File: src/rtl/sha1_wb_pkg.sv
// Register map, OPS bit positions, status words and enums shared by the SHA1 Wishbone host.
// Pure declarations; adds no logic or latency of its own.
package sha1_wb_pkg;

  localparam logic [31:0] REG_NR     = 32'h0;
  localparam logic [31:0] REG_ID     = 32'h4;
  localparam logic [31:0] REG_OPS    = 32'h8;
  localparam logic [31:0] REG_MSG_IN = 32'hC;
  localparam logic [31:0] REG_DIGEST = 32'h10;
  localparam logic [31:0] REG_PANIC  = 32'h14;

  localparam int OPS_ON    = 0;
  localparam int OPS_RESET = 1;
  localparam int OPS_PANIC = 2;
  localparam int OPS_DONE  = 3;

  localparam logic [31:0] CTRL_ID = 32'h53484131;
  localparam logic [31:0] ACK     = 32'h1;
  localparam logic [31:0] EINVAL  = 32'hffffffea;
  localparam logic [31:0] EBUSY   = 32'hfffffff0;

  typedef enum logic [2:0] {
    ERR_NONE       = 3'd0,
    ERR_ACK_TMO    = 3'd1,
    ERR_MSG_NACK   = 3'd2,
    ERR_POLL_LIMIT = 3'd3,
    ERR_PANIC      = 3'd4,
    ERR_EBUSY      = 3'd5,
    ERR_ID         = 3'd6
  } err_code_t;

  typedef enum logic [2:0] {
    ST_IDLE,
    ST_ID_RD,
    ST_RST_WR,
    ST_MSG_WR,
    ST_POLL_RD,
    ST_DIG_RD,
    ST_OFF_WR
  } state_t;

endpackage

File: src/rtl/sha1_wb_xfer.sv
// Single Wishbone transfer engine: launches on req while idle, holds cyc/stb until ack or ACK_TIMEOUT cycles.
// done/timeout are flagged combinationally in the final bus cycle; the bus drops on the following cycle.
module sha1_wb_xfer #(
  parameter logic [7:0] ACK_TIMEOUT = 8'd255
) (
  input  logic        wb_clk_i,
  input  logic        wb_rst_ni,
  input  logic        req,
  input  logic        we,
  input  logic [31:0] adr,
  input  logic [31:0] wdata,
  output logic        busy,
  output logic        done,
  output logic        timeout,
  output logic [31:0] rdata,
  output logic        wbm_cyc_o,
  output logic        wbm_stb_o,
  output logic        wbm_we_o,
  output logic [3:0]  wbm_sel_o,
  output logic [31:0] wbm_adr_o,
  output logic [31:0] wbm_dat_o,
  input  logic        wbm_ack_i,
  input  logic [31:0] wbm_dat_i
);

  logic       active;
  logic [7:0] timer;
  logic       last_cycle;

  assign last_cycle = (timer == ACK_TIMEOUT - 8'd1);
  assign busy       = active;
  assign done       = active & wbm_ack_i;
  assign timeout    = active & ~wbm_ack_i & last_cycle;
  assign rdata      = wbm_dat_i;
  assign wbm_cyc_o  = active;
  assign wbm_stb_o  = active;
  assign wbm_sel_o  = {4{active}};

  always_ff @(posedge wb_clk_i or negedge wb_rst_ni) begin
    if (!wb_rst_ni) begin
      active    <= 1'b0;
      timer     <= 8'd0;
      wbm_we_o  <= 1'b0;
      wbm_adr_o <= 32'h0;
      wbm_dat_o <= 32'h0;
    end else if (active) begin
      if (wbm_ack_i || last_cycle) active <= 1'b0;
      timer <= timer + 8'd1;
    end else if (req) begin
      active    <= 1'b1;
      timer     <= 8'd0;
      wbm_we_o  <= we;
      wbm_adr_o <= adr;
      wbm_dat_o <= wdata;
    end
  end

endmodule

File: src/rtl/sha1_wb_host.sv
// Drives the SHA1 peripheral through one block: clear, 16 MSG_IN writes, poll DONE, 5 digest reads, engine off.
// Two cycles per zero-wait transfer; msg_valid_i low stalls with the bus idle. SHA1_WB_HOST_ID_CHECK_EN adds an ID read.
module sha1_wb_host
  import sha1_wb_pkg::*;
#(
  parameter logic [31:0] BASE_ADDRESS = 32'h30000024,
  parameter logic [7:0]  ACK_TIMEOUT  = 8'd255,
  parameter logic [15:0] POLL_LIMIT   = 16'd2000
) (
  input  logic        wb_clk_i,
  input  logic        wb_rst_ni,
  output logic        wbm_cyc_o,
  output logic        wbm_stb_o,
  output logic        wbm_we_o,
  output logic [3:0]  wbm_sel_o,
  output logic [31:0] wbm_adr_o,
  output logic [31:0] wbm_dat_o,
  input  logic        wbm_ack_i,
  input  logic [31:0] wbm_dat_i,
  input  logic        start_i,
  input  logic        msg_valid_i,
  input  logic [31:0] msg_data_i,
  output logic        msg_ready_o,
  output logic        dig_valid_o,
  output logic [31:0] dig_data_o,
  output logic [2:0]  dig_idx_o,
  output logic        busy_o,
  output logic        done_o,
  output logic        err_o,
  output logic [2:0]  err_code_o
);

  state_t      state, state_nxt;
  err_code_t   err_code, err_new;
  logic        err_set;
  logic [3:0]  cnt;
  logic [15:0] poll_cnt;
  logic        x_req, x_we, x_busy, x_done, x_tmo;
  logic [31:0] x_adr, x_wdata, x_rdata;

  sha1_wb_xfer #(.ACK_TIMEOUT(ACK_TIMEOUT)) u_xfer (
    .wb_clk_i(wb_clk_i), .wb_rst_ni(wb_rst_ni),
    .req(x_req), .we(x_we), .adr(x_adr), .wdata(x_wdata),
    .busy(x_busy), .done(x_done), .timeout(x_tmo), .rdata(x_rdata),
    .wbm_cyc_o(wbm_cyc_o), .wbm_stb_o(wbm_stb_o), .wbm_we_o(wbm_we_o), .wbm_sel_o(wbm_sel_o),
    .wbm_adr_o(wbm_adr_o), .wbm_dat_o(wbm_dat_o), .wbm_ack_i(wbm_ack_i), .wbm_dat_i(wbm_dat_i)
  );

  always_ff @(posedge wb_clk_i or negedge wb_rst_ni) begin
    if (!wb_rst_ni) state <= ST_IDLE;
    else            state <= state_nxt;
  end

  always_comb begin
    state_nxt = state;
    err_set   = 1'b0;
    err_new   = ERR_NONE;
    if (x_tmo) begin
      // A failing engine-off write must not mask the error that led there.
      if (state == ST_OFF_WR) begin
        state_nxt = ST_IDLE;
      end else begin
        err_set   = 1'b1;
        err_new   = ERR_ACK_TMO;
        state_nxt = ST_OFF_WR;
      end
    end else if (x_done) begin
      case (state)
`ifdef SHA1_WB_HOST_ID_CHECK_EN
        ST_ID_RD: begin
          if (x_rdata != CTRL_ID) begin
            err_set = 1'b1; err_new = ERR_ID; state_nxt = ST_OFF_WR;
          end else state_nxt = ST_RST_WR;
        end
`endif
        ST_RST_WR: state_nxt = ST_MSG_WR;
        ST_MSG_WR: begin
          if (x_rdata != ACK) begin
            err_set = 1'b1; err_new = ERR_MSG_NACK; state_nxt = ST_OFF_WR;
          end else if (cnt == 4'd15) state_nxt = ST_POLL_RD;
        end
        ST_POLL_RD: begin
          if (x_rdata[OPS_PANIC]) begin
            err_set = 1'b1; err_new = ERR_PANIC; state_nxt = ST_OFF_WR;
          end else if (x_rdata[OPS_DONE]) begin
            state_nxt = ST_DIG_RD;
          end else if (poll_cnt >= POLL_LIMIT) begin
            err_set = 1'b1; err_new = ERR_POLL_LIMIT; state_nxt = ST_OFF_WR;
          end
        end
        ST_DIG_RD: begin
          if (x_rdata == EBUSY) begin
            err_set = 1'b1; err_new = ERR_EBUSY; state_nxt = ST_OFF_WR;
          end else if (cnt == 4'd4) state_nxt = ST_OFF_WR;
        end
        ST_OFF_WR: state_nxt = ST_IDLE;
        default:   state_nxt = ST_IDLE;
      endcase
    end else if (state == ST_IDLE && start_i) begin
`ifdef SHA1_WB_HOST_ID_CHECK_EN
      state_nxt = ST_ID_RD;
`else
      state_nxt = ST_RST_WR;
`endif
    end
  end

  always_comb begin
    x_req       = 1'b0;
    x_we        = 1'b0;
    x_adr       = BASE_ADDRESS;
    x_wdata     = 32'h0;
    msg_ready_o = 1'b0;
    case (state)
      ST_ID_RD:   begin x_req = ~x_busy; x_adr = BASE_ADDRESS + REG_ID; end
      ST_RST_WR:  begin
        x_req = ~x_busy; x_we = 1'b1; x_adr = BASE_ADDRESS + REG_OPS; x_wdata = 32'h1 << OPS_RESET;
      end
      ST_MSG_WR:  begin
        x_req = ~x_busy & msg_valid_i; x_we = 1'b1; x_adr = BASE_ADDRESS + REG_MSG_IN;
        x_wdata = msg_data_i; msg_ready_o = ~x_busy & msg_valid_i;
      end
      ST_POLL_RD: begin x_req = ~x_busy; x_adr = BASE_ADDRESS + REG_OPS; end
      ST_DIG_RD:  begin x_req = ~x_busy; x_adr = BASE_ADDRESS + REG_DIGEST; end
      ST_OFF_WR:  begin x_req = ~x_busy; x_we = 1'b1; x_adr = BASE_ADDRESS + REG_OPS; end
      default:    ;
    endcase
  end

  assign busy_o     = (state != ST_IDLE);
  assign err_code_o = err_code;

  always_ff @(posedge wb_clk_i or negedge wb_rst_ni) begin
    if (!wb_rst_ni) begin
      cnt         <= 4'd0;
      poll_cnt    <= 16'd0;
      err_code    <= ERR_NONE;
      done_o      <= 1'b0;
      err_o       <= 1'b0;
      dig_valid_o <= 1'b0;
      dig_data_o  <= 32'h0;
      dig_idx_o   <= 3'd0;
    end else begin
      done_o      <= 1'b0;
      err_o       <= 1'b0;
      dig_valid_o <= 1'b0;
      if (state == ST_IDLE && start_i) begin
        err_code <= ERR_NONE;
        cnt      <= 4'd0;
        poll_cnt <= 16'd0;
      end
      if (err_set && err_code == ERR_NONE) err_code <= err_new;
      if (x_done && !err_set) begin
        // cnt wraps 15->0 after the last message word, so the digest reads start from index 0.
        if (state == ST_MSG_WR) cnt <= cnt + 4'd1;
        if (state == ST_POLL_RD) poll_cnt <= poll_cnt + 16'd1;
        if (state == ST_DIG_RD) begin
          dig_valid_o <= 1'b1;
          dig_data_o  <= x_rdata;
          dig_idx_o   <= cnt[2:0];
          cnt         <= cnt + 4'd1;
        end
      end
      if (state == ST_OFF_WR && (x_done || x_tmo)) begin
        if (err_code == ERR_NONE) done_o <= 1'b1;
        else                      err_o  <= 1'b1;
      end
    end
  end

endmodule
File: config.mk
export PLATFORM = asap7
export DESIGN_NAME = sha1_wb_host
export DESIGN_NICKNAME = d
export VERILOG_FILES = /design/src/rtl/sha1_wb_pkg.sv /design/src/rtl/sha1_wb_xfer.sv /design/src/rtl/sha1_wb_host.sv
export SDC_FILE = /design/constraint.sdc
export NUM_CORES = 1
export LEC_CHECK = 0
export BUFFER_PORTS_ARGS = -buffer_cell BUFx2_ASAP7_75t_R
export CAP_MARGIN = 10
export CORE_MARGIN = 1.2
export CORE_UTILIZATION = 41
export CORNER = BC
export DETAILED_ROUTE_END_ITERATION = 6
export PLACE_DENSITY = 0.78
export SLEW_MARGIN = 10
export SYNTH_ARGS = -nofsm -noshare
export SYNTH_HDL_FRONTEND = slang
export SYNTH_SLANG_ARGS = --single-unit
File: constraint.sdc
# times in ps, capacitances in fF
create_clock -name wb_clk_i -period 454 [get_ports wb_clk_i]
set_input_delay 45.4 -clock wb_clk_i [delete_from_list [all_inputs] [get_ports wb_clk_i]]
set_output_delay 45.4 -clock wb_clk_i [all_outputs]
set_load 2 [all_outputs]
# Yosys cells after proc, flatten, opt, wreduce, memory -nomap -nowiden
# Cells that the tools add are included.
dict set report classes {
  n_addsub 3
  order_cmp 1
  n_eq_ne 14
  mux 55
  bitwise 6
  n_reduce_logical 19
}
# op count
set ops {}
lappend ops {{32-bit case mux with 2 select lines} 1}
lappend ops {{3-bit two-way mux} 17}
lappend ops {{16-bit two-way mux} 3}
lappend ops {{32-bit equality test, second input constant} 1}
lappend ops {{32-bit by 1-bit != test with 1-bit output, second input constant} 1}
lappend ops {{1-bit two-way mux} 20}
lappend ops {{5-bit case mux with 4 select lines} 1}
lappend ops {{16-bit by 1-bit adder with 16-bit output, second input constant} 1}
lappend ops {{16-bit by 11-bit greater-or-equal comparator with 1-bit output, second input constant} 1}
lappend ops {{4-bit two-way mux} 4}
lappend ops {{8-bit two-way mux} 2}
lappend ops {{3-bit case mux with 4 select lines} 1}
lappend ops {{5-bit != test, second input constant} 2}
lappend ops {{3-bit equality test, second input constant} 3}
lappend ops {{3-bit case mux with 3 select lines} 1}
lappend ops {{8-bit by 1-bit adder with 8-bit output, second input constant} 1}
lappend ops {{8-bit equality test, second input constant} 1}
lappend ops {{3-bit by 2-bit equality test with 1-bit output, second input constant} 2}
lappend ops {{3-bit zero test} 2}
lappend ops {{2-bit two-way mux} 3}
lappend ops {{6-bit != test, second input constant} 1}
lappend ops {{3-bit nonzero test} 2}
lappend ops {{3-bit OR reduction} 2}
lappend ops {{5-bit OR reduction} 1}
lappend ops {{other kinds (14)} 24}
dict set report totals {
  reg_bits 138
  inputBits 69
  output_inout_bits 114
  word_cells 112
}

# Longest topological paths before layout
# Gate-level depths: netlist (run 1).
dict set report logic_depth {
  depth_word 10
  mapped_depth 10
  depth_no_buf 7
}

# Hierarchy
# Synthesis (run 1) repeated with hierarchy kept, for this count alone.
dict set report hier_totals {
  cells_unflattened 811
  area_unflattened_um2 107.178
}
# mod n_inst cells_each area_per_inst_um2 seq_area_each_um2
set modules_own_cells {}
lappend modules_own_cells {sha1_wb_host 1 443 56.949 24.261}
lappend modules_own_cells {sha1_wb_xfer 1 368 50.228 28.052}

# Worst setup path after synthesis (run 1)
# OpenSTA, ideal clock, no wires.
dict set report synth_path {
  path_type {input-to-reg}
  start {input wbm_dat_i[2]}
  end {register poll_cnt[4]}
  setup_ps 14.6
  t_arrival_ps 241.8
  required_time_ps 439.4
  path_slack_ps 197.6
  path_stages 10
  n_path_buf 3
  path_cell_list {BUFx6f OR3x1 OR5x1 OR4x1 OAI22x1 AND3x1 BUFx3 BUFx6f OA21x2 AO21x2}
}
dict set report synth_via {
  elab_chain_len 8
  elab_cells_between_ends 11
  cone_classes {eq/ne: 2; mux: 7; reduce/logical: 2}
}
# item line_no
set synth_lines {}
lappend synth_lines {{start: declaration} sha1_wb_host.sv:19} ;# input logic [31:0] wbm_dat_i,
lappend synth_lines {{32-bit equality test / 32-bit by 1-bit != test with 1-bit output (equally long branches)} {sha1_wb_host.sv:92, sha1_wb_host.sv:78}}
lappend synth_lines {{1-bit two-way mux (on tied branches)} {sha1_wb_host.sv:92, sha1_wb_host.sv:78}}
lappend synth_lines {{1-bit case mux with 3 select lines (*)} sha1_wb_host.sv:68} ;# case (state)
lappend synth_lines {{1-bit two-way mux (*)} sha1_wb_host.sv:67} ;# end else if (x_done) begin
lappend synth_lines {{1-bit two-way mux (*)} sha1_wb_host.sv:58} ;# if (x_tmo) begin
lappend synth_lines {{1-bit zero test (*)} sha1_wb_host.sv:153} ;# if (x_done && !err_set) begin
lappend synth_lines {{1-bit logical AND (*)} sha1_wb_host.sv:153}
lappend synth_lines {{16-bit two-way mux (*)} sha1_wb_host.sv:153}
lappend synth_lines {{end signal: assignment} sha1_wb_host.sv:156} ;# if (state == ST_POLL_RD) poll_cnt <= poll_cnt + 16'd1;
lappend synth_lines {{end: declaration} sha1_wb_host.sv:37} ;# logic [15:0] poll_cnt;
# Every way passes the cells marked *; elsewhere a longest branch is shown, timed or not.
# A chain may end at the register's enable or synchronous reset.

# Worst setup path in the final report (run 1)
dict set report layout_path {
  start {register u_xfer.active, in the netlist u_xfer.busy}
  end {register dig_data_o[30]}
}
dict set report layout_via {
  elab_chain_len 6
  elab_cells_between_ends 8
  cone_classes {mux: 2; bitwise: 3; reduce/logical: 3}
}
# item line_no
set layout_lines {}
lappend layout_lines {{start: declaration} sha1_wb_xfer.sv:26} ;# logic active;
lappend layout_lines {{start signal: assignment} sha1_wb_xfer.sv:41} ;# active <= 1'b0;
lappend layout_lines {{start signal: assignment} sha1_wb_xfer.sv:47} ;# if (wbm_ack_i || last_cycle) active <= 1'b0;
lappend layout_lines {{start signal: assignment} sha1_wb_xfer.sv:50} ;# active <= 1'b1;
lappend layout_lines {{1-bit bitwise AND (on tied branches)} {sha1_wb_xfer.sv:32, sha1_wb_xfer.sv:33}}
lappend layout_lines {{1-bit two-way mux / 1-bit bitwise AND (equally long branches)} {sha1_wb_host.sv:67, sha1_wb_xfer.sv:33}}
lappend layout_lines {{1-bit two-way mux} sha1_wb_host.sv:58}
lappend layout_lines {{1-bit zero test} sha1_wb_host.sv:153}
lappend layout_lines {{1-bit logical AND (*)} sha1_wb_host.sv:153}
lappend layout_lines {{2-bit AND reduction (no line) (*)} -}
lappend layout_lines {{end signal: assignment} sha1_wb_host.sv:159} ;# dig_data_o <= x_rdata;
lappend layout_lines {{end: declaration} sha1_wb_host.sv:25} ;# output logic [31:0] dig_data_o,
# Marked as above.

==> results of run 1 <==
## cell usage in the layout, fill, tap and decap left out, types with 2 or more instances in the layout
| cell | instances |
|---|---|
| XNOR2x2 | 3 |
| AO221x1 | 2 |
| NOR3x1 | 2 |
| OR5x1 | 4 |
| NOR2x1 | 48 |
| AOI21x1 | 5 |
| OAI22x1 | 4 |
| DFFASRHQNx1 | 110 |
| TIEHIx1 | 110 |
| BUFx4 | 9 |
| AO21x2 | 34 |
| INVx1 | 115 |
| CKINVDCx6p67 | 3 |
| OAI21x1 | 7 |
| BUFx3 | 2 |
| OR4x1 | 17 |
| AND5x1 | 4 |
| BUFx6f | 2 |
| AO21x1 | 59 |
| OA211x2 | 6 |
| AND4x1 | 10 |
| AND3x1 | 52 |
| OA21x2 | 17 |
| OR2x2 | 10 |
| NAND2x1 | 14 |
| BUFx2 | 156 |
| AND2x2 | 16 |
| OR3x1 | 18 |
| TIELOx1 | 26 |
| AO32x1 | 11 |
## routing by layer
layer	vias to the layer above	part of all wire (%)
M1	2432	-
M2	3417	37
M3	468	45
M4	123	12
M5	0	6.9
M6	0	0
M7	-	0
## how the worst min path moves through the flow
stage / start / end / depth (start not counted)
6_report: wbm_dat_i[16] / dig_data_o[16] / 2
5_1_grt: wbm_dat_i[16] / dig_data_o[16] / 2
4_1_cts: wbm_dat_i[16] / dig_data_o[16] / 2
3_5_place_dp: u_xfer.wbm_adr_o[4] / u_xfer.wbm_adr_o[4] / 1
3_3_place_gp: u_xfer.wbm_adr_o[4] / u_xfer.wbm_adr_o[4] / 1
2_1_floorplan: wb_rst_ni / cnt[0] / 0
## flip-flops by register name, indices dropped and copies added (netlist names)
| signal | flops |
|---|---|
| cnt | 4 |
| dig_data_o | 32 |
| dig_idx_o | 3 |
| dig_valid_o | 1 |
| done_o | 1 |
| err_code_o | 3 |
| err_o | 1 |
| poll_cnt | 16 |
| state | 3 |
| u_xfer.busy | 1 |
| u_xfer.timer | 8 |
| u_xfer.wbm_adr_o | 4 |
| u_xfer.wbm_dat_o | 32 |
| u_xfer.wbm_we_o | 1 |
## kinds of logic after synthesis
family	Yosys count	share of synthesized area [%]
compound gates	149	17.9
xor+xnor	3	0.557
buf+inv	174	12.1
flops	110	48.3
other cells	2	0.101
simple gates	198	21.0
## worst max-delay path: cells and delay by family (launching register included)
kind	cells	cell delay [ps]
buffers and inverters	2	93
AND/OR/NAND/NOR	2	80
flip-flops	1	74
AO/OA/AOI/OAI	3	61
## final cells by class
cell class | instances | area (sq um) | share of cell area [%]
tie | 136 | 5.95 | 5.69
inverter | 115 | 5.03 | 4.81
tap | 106 | 3.09 | 2.96
multi-input combinational | 350 | 34.1 | 32.6
sequential | 110 | 41.7 | 39.9
clock inverter | 7 | 1.87 | 1.79
timing repair buffer | 160 | 11.8 | 11.3
clock buffer | 9 | 0.919 | 0.879
## through the flow
step                      cells  power (mW)  utilization (%)  setup WS [ps]
final                       993        1.47             50.7            112
after detailed placement    977        1.27             49.3            117
after global routing        993        1.52             50.7           95.3
after floorplan             770        1.10                -            198
after CTS                   993        1.47             50.7            117
after global placement      977        1.26             49.3            121
## report_power, final
part | switching, mW | total, mW | internal [mW]
Combinational | 0.365 | 0.674 | 0.310
Sequential | 0.0980 | 0.583 | 0.485
Clock | 0.143 | 0.208 | 0.0650
Total | 0.605 | 1.47 | 0.860
==> impl_metrics.py, run 1 <==
metrics = {
    "logic_synthesis": {
        "yosysSeqAreaShare_pct": 48.3,
        "ys_seq_elements": 110,
        "ys_async_sr_fraction_pct": 100,
        "synth_cell_types": 35,
        "netlist_top_cells_area": "DFFASRHQNx1 (48%), AO21x1 (6.0%), INVx1 (5.8%), AND3x1 (5.4%), NOR2x1 (4.9%)",
        "yosysMostFrequentCell": "INVx1",
        "syn_inst": 636,
        "ys_top_cells_by_count": "INVx1 (115), DFFASRHQNx1 (110), AO21x1 (59), AND3x1 (53), NOR2x1 (48)",
        "synth_warnings": 1,
        "synth_top_area_share_pct": 48.3,
        "synth_ff_type": "DFFASRHQNx1",
        "synth_area_sq_um": 86.3,
        "synth.avg_cell_area_sq_um": 0.136,
        "post-synth-top-area-cell": "DFFASRHQNx1",
    },
    "clock_network": {
        "cts_hold_buf": 0,
        "clk_path_buf_depth": 2,
        "clk_pin_slew_ps": 26,
        "cts_tree": "done",
        "postCtsSetupBuffers": 0,
        "clock-root-buffer": "BUFx4",
        "htreeDepth": 3,
        "cts_resized": 0,
        "cts_inserted_buffers": 9,
        "clock_latency_ps": 52,
        "cts_sinks": 110,
    },
    "setup_path": {
        "reg2reg_depth": 7,
        "cp_max_fo": 38,
        "cp_slowest_cell": "DFFASRHQNx1",
        "r2r-start": "u_xfer.busy",
        "cp_slowest_stage_delay_ps": 74,
        "crit_chain": "INVx1, NAND2x1, AO21x1, AOI21x1, AND3x2, BUFx6f, AO21x2",
        "crit_required_ps": 493,
        "end_kind": "flop",
        "crit_end": "dig_data_o[30]",
        "critPathLaunchType": "flop",
        "r2r_end": "dig_data_o[30]",
        "reg2reg_slack_ps": 112,
        "worst_ep_arrival_time_ps": 380,
        "crit_start": "u_xfer.busy",
        "critical_path_class": "flop to flop",
    },
    "floorplanning": {
        "core_region_area_sq_um": 206,
        "die_w_um": 16.9,
        "start_util_pct": 41.8,
        "dieHeight_um": 16.9,
        "ios": 183,
        "fp-row-count": 53,
        "design.die.area_sq_um": 286,
    },
    "route": {
        "wl_per_cell_um": 1.92,
        "drt_iter0_markers": 163,
        "drt-m2-wl_um": 704,
        "dr_wl_m4_um": 221,
        "drc": 0,
        "totalWireLength_mm": 1.91,
        "viasPerCell": 6.49,
        "drt-pass1-iter-count": 4,
        "num_vias": 6440,
        "wl_m3_um": 848,
        "ant_nets": 0,
    },
    "sta": {
        "fin_worst_skew_ps": 4.09,
        "hold_viol": 0,
        "relSlewSlack_pct": 32.9,
        "worst_slew_pin_slew_ps": 215,
        "hold_slack_ps": 5.71,
        "min_period_ps": 342,
        "setup_tns_ps": 0,
        "max_freq_ghz": 2.93,
        "timing.final.crit_share_pct": 75.2,
        "slew_violations": 0,
        "rsz0062_at_grt": "no",
        "setup_viol_count_final": 0,
    },
    "finish": {
        "layout.nets": 951,
        "antenna_cells": 0,
        "area_growth_pct": 21.1,
        "drive_above_1_share_pct": 30.3,
        "nFillCells": 1116,
        "fin_area_sq_um": 105,
    },
    "job": {
        "cap_violations": 0,
    },
    "place": {
        "routabilityCongestion": 0.538,
        "dpl_cell_area_sq_um": 102,
        "dp_hpwl_mm": 1.46,
        "numPortBuffers": 156,
    },
    "global_route": {
        "grtUsagem2_pct": 18.4,
        "grt_first_pass_wirelength_mm": 2.93,
        "use_m4_pct": 2.34,
        "grt_usage_pct": 7.89,
        "grt_overflow_total": 0,
        "top_usage_layer": "M2",
        "grt_start_max_net_pins": 59,
        "m3_usage_pct": 14.5,
        "grt_pass1_vias": 5960,
    },
    "pwr": {
        "ir_drop_uv": 3080,
        "p_per_area_mw_per_mm2": 14000,
        "p_leak_nw": 51.8,
    },
    "status": {
        "status": "finished clean",
    },
    "worst_hold_path": {
        "hold_class": "primary input to flop",
    },
}
Note: power is estimated with default switching activity, not from simulation.
==> run 2, diff against run 1 <==
- PLACE_DENSITY: 0.78 -> 0.8
- clock period: 454 -> 280 ps (I/O delays scaled with it)
==> run 2 against run 1 <==
Power up 66%; count of clock-buffer cells in the layout unchanged; critical path depth is 2 lower; final cell count grew 8.7%; clock power increased by 52%; via count rose by 8.6%; wire length rose by 7.0%; global-route usage grew 0.62 points; first-iteration DRC count fell by 3.1%; sequential power increased by 58%; sequential share of layout area shrank 2.2 points; largest power group unchanged.
==> impl_metrics.py, run 2 (synthesis gave the netlist of run 1 again) <==
metrics = {
    "status": {
        "status": "finished clean",
    },
    "pwr": {
        "p_leak_nw": 56.5,
        "ir_drop_uv": 5160,
        "p_per_area_mw_per_mm2": 22100,
    },
    "clock_network": {
        "cts_tree": "done",
        "clk_path_buf_depth": 2,
        "htreeDepth": 3,
        "clock-root-buffer": "BUFx4",
        "cts_inserted_buffers": 9,
        "cts_resized": 0,
        "clock_latency_ps": 52,
        "clk_pin_slew_ps": 28,
        "cts_sinks": 110,
    },
    "global_route": {
        "grt_overflow_total": 0,
        "grt_usage_pct": 8.51,
        "grt_pass1_vias": 6412,
        "grt_first_pass_wirelength_mm": 3.16,
        "grt_start_max_net_pins": 44,
    },
    "route": {
        "highest-signal-layer": "M5",
        "drc": 0,
        "drt-m2-wl_um": 714,
        "ant_nets": 0,
        "wl_per_cell_um": 1.89,
        "drt_iter0_markers": 158,
        "wl_m3_um": 965,
        "num_vias": 6994,
        "drt-pass1-iter-count": 4,
        "totalWireLength_mm": 2.04,
        "dr_wl_m4_um": 238,
        "viasPerCell": 6.48,
    },
    "setup_path": {
        "cp_max_fo": 33,
        "r2r_end": "dig_idx_o[0]",
        "worst_ep_arrival_time_ps": 233,
        "r2r-start": "poll_cnt[6]",
        "cp_slowest_cell": "DFFASRHQNx1",
        "crit_chain": "INVx1, AND3x1, BUFx3, AND3x1, BUFx2",
        "reg2reg_slack_ps": 30,
        "reg2reg_depth": 8,
        "crit_family": "buffers and inverters",
        "cp_slowest_stage_delay_ps": 47,
        "path_buf_inv": 3,
        "critPathLaunchType": "flop",
        "crit_top_cell": "AND3x1",
        "end_kind": "primary output",
        "critical_path_class": "flop to primary output",
        "crit_required_ps": 252,
    },
    "finish": {
        "antenna_cells": 0,
        "final_cell_mix": "BUFx2 (225), INVx1 (115), DFFASRHQNx1 (110), TIEHIx1 (110), AO21x1 (59)",
        "area_growth_pct": 28.1,
        "final_common_cell": "BUFx2",
        "finalNonFillerCells": 1079,
        "drive_above_1_share_pct": 36.5,
        "largestRegisters": "dig_data_o x32, u_xfer.wbm_dat_o x32, poll_cnt x16",
        "layout.nets": 1037,
        "fin_area_sq_um": 111,
    },
    "place": {
        "numPortBuffers": 156,
        "dpl_cell_area_sq_um": 103,
        "dp_hpwl_mm": 1.48,
        "routabilityCongestion": 0.562,
        "dp_cells": 992,
    },
    "worst_hold_path": {
        "holdPathStages": 3,
        "hold_start": "wbm_dat_i[12]",
        "hold_class": "primary input to flop",
        "hold_end": "dig_data_o[12]",
    },
    "job": {
        "cap_violations": 0,
    },
    "floorplanning": {
        "dieHeight_um": 16.9,
        "ios": 183,
        "fp-row-count": 53,
        "die_w_um": 16.9,
        "design.die.area_sq_um": 286,
        "start_util_pct": 41.8,
        "core_region_area_sq_um": 206,
    },
    "sta": {
        "slew_violations": 0,
        "worst_slew_pin_slew_ps": 143,
        "max_freq_ghz": 3.84,
        "timing.final.crit_share_pct": 93.1,
        "fin_worst_skew_ps": 4.97,
        "setup_tns_ps": 0,
        "min_period_ps": 261,
        "setup_viol_count_final": 0,
        "hold_viol": 0,
        "rsz0062_at_grt": "no",
        "relSlewSlack_pct": 55.4,
    },
}
## run 2: metal layers
layer / global-route usage [%] / vias up
M1: - / 2604
M2: 19.8 / 3711
M3: 16.2 / 553
M4: 2.30 / 126
M5: 3.47 / 0
M6: 0 / 0
M7: 0 / -
## run 2: stage by stage
stage               hold slack, ps  setup slack [ps]  utilization [%]  power [mW]
floorplan                     11.1              36.5                -        1.78
global placement              39.5              19.1             50.1        2.09
detailed placement            42.2              14.7             50.1        2.11
CTS                         0.0266              19.3             53.4        2.44
global route                0.0243              8.41             53.6        2.53
finish                        2.40              19.4             53.6        2.44
## run 2: area by class of cell
class / instances / area [sq um]
timing repair buffer: 246 / 18.7
sequential: 110 / 41.7
multi-input combinational: 350 / 34.1
clock buffer: 9 / 0.919
clock inverter: 7 / 1.09
tap: 106 / 3.09
tie: 136 / 5.95
inverter: 115 / 5.03
fill: 1034 / 95.7
## run 2: power by group
part / internal [mW] / switching (mW) / total [mW]
Combinational: 0.560 / 0.641 / 1.20
Clock: 0.0976 / 0.220 / 0.317
Sequential: 0.787 / 0.134 / 0.921
## run 2: worst reg2reg max path, delay by kind of cell (launching register included)
family | cells | stage delay [ps]
DFF | 1 | 55
and+or+nand+nor | 3 | 82
AOI/OAI and AO/OA | 4 | 72
buffers and inverters | 1 | 30
## run 2: worst max path at each step
stage / end / cells past startpoint / from
4_1_cts: msg_ready_o / 5 / state[1]
5_1_grt: msg_ready_o / 5 / state[1]
2_1_floorplan: poll_cnt[10] / 10 / state[2]
3_5_place_dp: dig_data_o[30] / 9 / wbm_dat_i[10]
6_report: msg_ready_o / 5 / state[1]
3_3_place_gp: dig_idx_o[0] / 8 / wbm_dat_i[10]
## run 2: repair_timing
item                                   CTS  global route
setup endpoints to repair                1             0
endpoints found under the hold margin   67             6
setup buffers                            2             0
hold buffers                            63             6
==> run 3, diff against run 2 <==
- PLACE_DENSITY: 0.8 -> 0.66
==> run 3 against run 2 <==
Die area did not move; final area decreased by 0.20%; combinational power hardly changed; sequential share of layout area up 0.075 points; count of clock-buffer cells in the layout grew 3; sequential power barely moved; non-clock buffer count down 3; worst hold slack better by 0.12 ps; via count decreased by 2.0%; critical path type unchanged; largest power group unchanged.
==> impl_metrics.py, run 3 (synthesis gave the netlist of run 1 again) <==
metrics = {
    "status": {
        "status": "finished clean",
    },
    "place": {
        "dp_hpwl_mm": 1.46,
        "dp_cells": 991,
        "routabilityCongestion": 0.548,
        "numPortBuffers": 156,
    },
    "clock_network": {
        "htreeDepth": 3,
        "cts_sinks": 110,
        "cts_tree": "done",
        "clk_pin_slew_ps": 24,
        "clock-root-buffer": "BUFx4",
        "clk_path_buf_depth": 2,
        "clock_latency_ps": 52,
        "cts_inserted_buffers": 9,
    },
    "sta": {
        "relSlewSlack_pct": 67.9,
        "setup_viol_count_final": 0,
        "hold_slack_ps": 2.52,
        "timing.final.crit_share_pct": 96.0,
        "setup_tns_ps": 0,
        "min_period_ps": 269,
        "max_freq_ghz": 3.72,
        "slew_violations": 0,
        "hold_viol": 0,
        "worst_slew_pin_slew_ps": 103,
        "fin_worst_skew_ps": 4.62,
        "rsz0062_at_grt": "no",
    },
    "finish": {
        "final_core_util_pct": 53.5,
        "final_cell_mix": "BUFx2 (222), INVx1 (114), DFFASRHQNx1 (110), TIEHIx1 (110), AO21x1 (59)",
        "largestRegisters": "dig_data_o x32, u_xfer.wbm_dat_o x32, poll_cnt x16",
        "nFillCells": 1117,
        "drive_above_1_share_pct": 36.4,
        "layout.nets": 1034,
        "area_growth_pct": 27.9,
        "finalNonFillerCells": 1076,
        "final_common_cell": "BUFx2",
        "antenna_cells": 0,
    },
    "route": {
        "highest-signal-layer": "M5",
        "drc": 0,
        "ant_nets": 0,
        "wl_per_cell_um": 1.83,
        "wl_m3_um": 914,
        "drt-m2-wl_um": 752,
        "viasPerCell": 6.37,
        "totalWireLength_mm": 1.97,
        "drt-pass1-iter-count": 4,
        "num_vias": 6857,
        "drt_iter0_markers": 126,
        "dr_wl_m4_um": 188,
    },
    "floorplanning": {
        "design.die.area_sq_um": 286,
        "core_region_area_sq_um": 206,
        "fp-row-count": 53,
        "dieHeight_um": 16.9,
        "ios": 183,
        "start_util_pct": 41.8,
        "die_w_um": 16.9,
    },
    "setup_path": {
        "worst_ep_arrival_time_ps": 241,
        "r2r-start": "state[2]",
        "crit_required_ps": 252,
        "crit_start": "state[1]",
        "crit_chain": "INVx2, AND3x1, BUFx3, AND3x1, BUFx2",
        "end_kind": "primary output",
        "r2r_end": "dig_data_o[29]",
        "critPathLaunchType": "flop",
        "reg2reg_depth": 8,
        "cp_slowest_cell": "DFFASRHQNx1",
        "crit_end": "msg_ready_o",
        "crit_top_cell": "AND3x1",
        "reg2reg_slack_ps": 31,
        "critical_path_class": "flop to primary output",
        "cp.depth": 5,
        "crit_family": "buffers and inverters",
        "cp_slowest_stage_delay_ps": 57,
        "path_buf_inv": 3,
        "cp_max_fo": 33,
    },
    "global_route": {
        "grt_usage_pct": 8.14,
        "grt_overflow_total": 0,
        "grt_pass1_vias": 6121,
        "grt_first_pass_wirelength_mm": 3.02,
        "grt_start_max_net_pins": 43,
    },
    "pwr": {
        "p_per_area_mw_per_mm2": 22300,
        "p_leak_nw": 56.6,
        "ir_drop_uv": 5790,
    },
    "worst_hold_path": {
        "hold_class": "primary input to flop",
        "hold_start": "wbm_dat_i[16]",
    },
    "job": {
        "cap_violations": 0,
    },
}
[run 3: per-stage QoR]
step / setup WS, ps / total power, mW / instance area, sq um
final: 11.3 / 2.46 / 110
after global routing: 3.08 / 2.56 / 110
after CTS: 6.81 / 2.47 / 110
after detailed placement: 19.8 / 2.10 / 103
after global placement: 20.8 / 2.10 / 103
after floorplan: 36.5 / 1.78 / 92.2
[run 3: cell type report]
cell class / instances / area [sq um] / share of cell area [%]
sequential: 110 / 41.7 / 37.8
multi-input combinational: 350 / 34.1 / 30.9
timing repair buffer: 243 / 18.4 / 16.6
tie: 136 / 5.95 / 5.39
inverter: 115 / 5.04 / 4.57
tap: 106 / 3.09 / 2.80
clock buffer: 12 / 1.50 / 1.36
clock inverter: 4 / 0.612 / 0.555
[run 3: worst min-delay path by stage]
| stage | to | depth (start not counted) |
|---|---|---|
| detailed placement | u_xfer.wbm_adr_o[4] | 1 |
| finish | dig_data_o[16] | 3 |
| global placement | u_xfer.wbm_adr_o[4] | 1 |
| CTS | poll_cnt[14] | 3 |
| floorplan | cnt[0] | 0 |
| global route | dig_data_o[5] | 3 |
[run 3: worst register-to-register path: stages, from the launching register on]
cell and delay (ps):
DFFASRHQNx1 52, INVx1 32, AND3x1 36, AND2x2 24
OAI22x1 13, AND3x2 19, BUFx6f 23, NOR2x1 23
AO21x2 14
[run 3: timing repair]
| action | in CTS | in global routing |
|---|---|---|
| pin swaps | 0 | 0 |
| cloned | 0 | 0 |
| hold buffers | 63 | 3 |
| hold endpoints to repair | 86 | 4 |
| setup buffers | 1 | 2 |
| endpoints found under the setup margin | 1 | 1 |
| resized for setup | 1 | 0 |
[run 3: where the power goes]
part	leakage, nW	internal [mW]	switching [mW]	total (mW)
clock	1.54	0.145	0.206	0.352
sequential	12.3	0.786	0.133	0.919
combinational	42.8	0.559	0.632	1.19
total	56.6	1.49	0.972	2.46
[run 3: metal layers]
layer  up-vias  GRT usage, %
M1        2598             -
M2        3700          19.3
M3         436          15.5
M4         123          2.34
M5           0          2.91
M6           0             0
M7           -             0
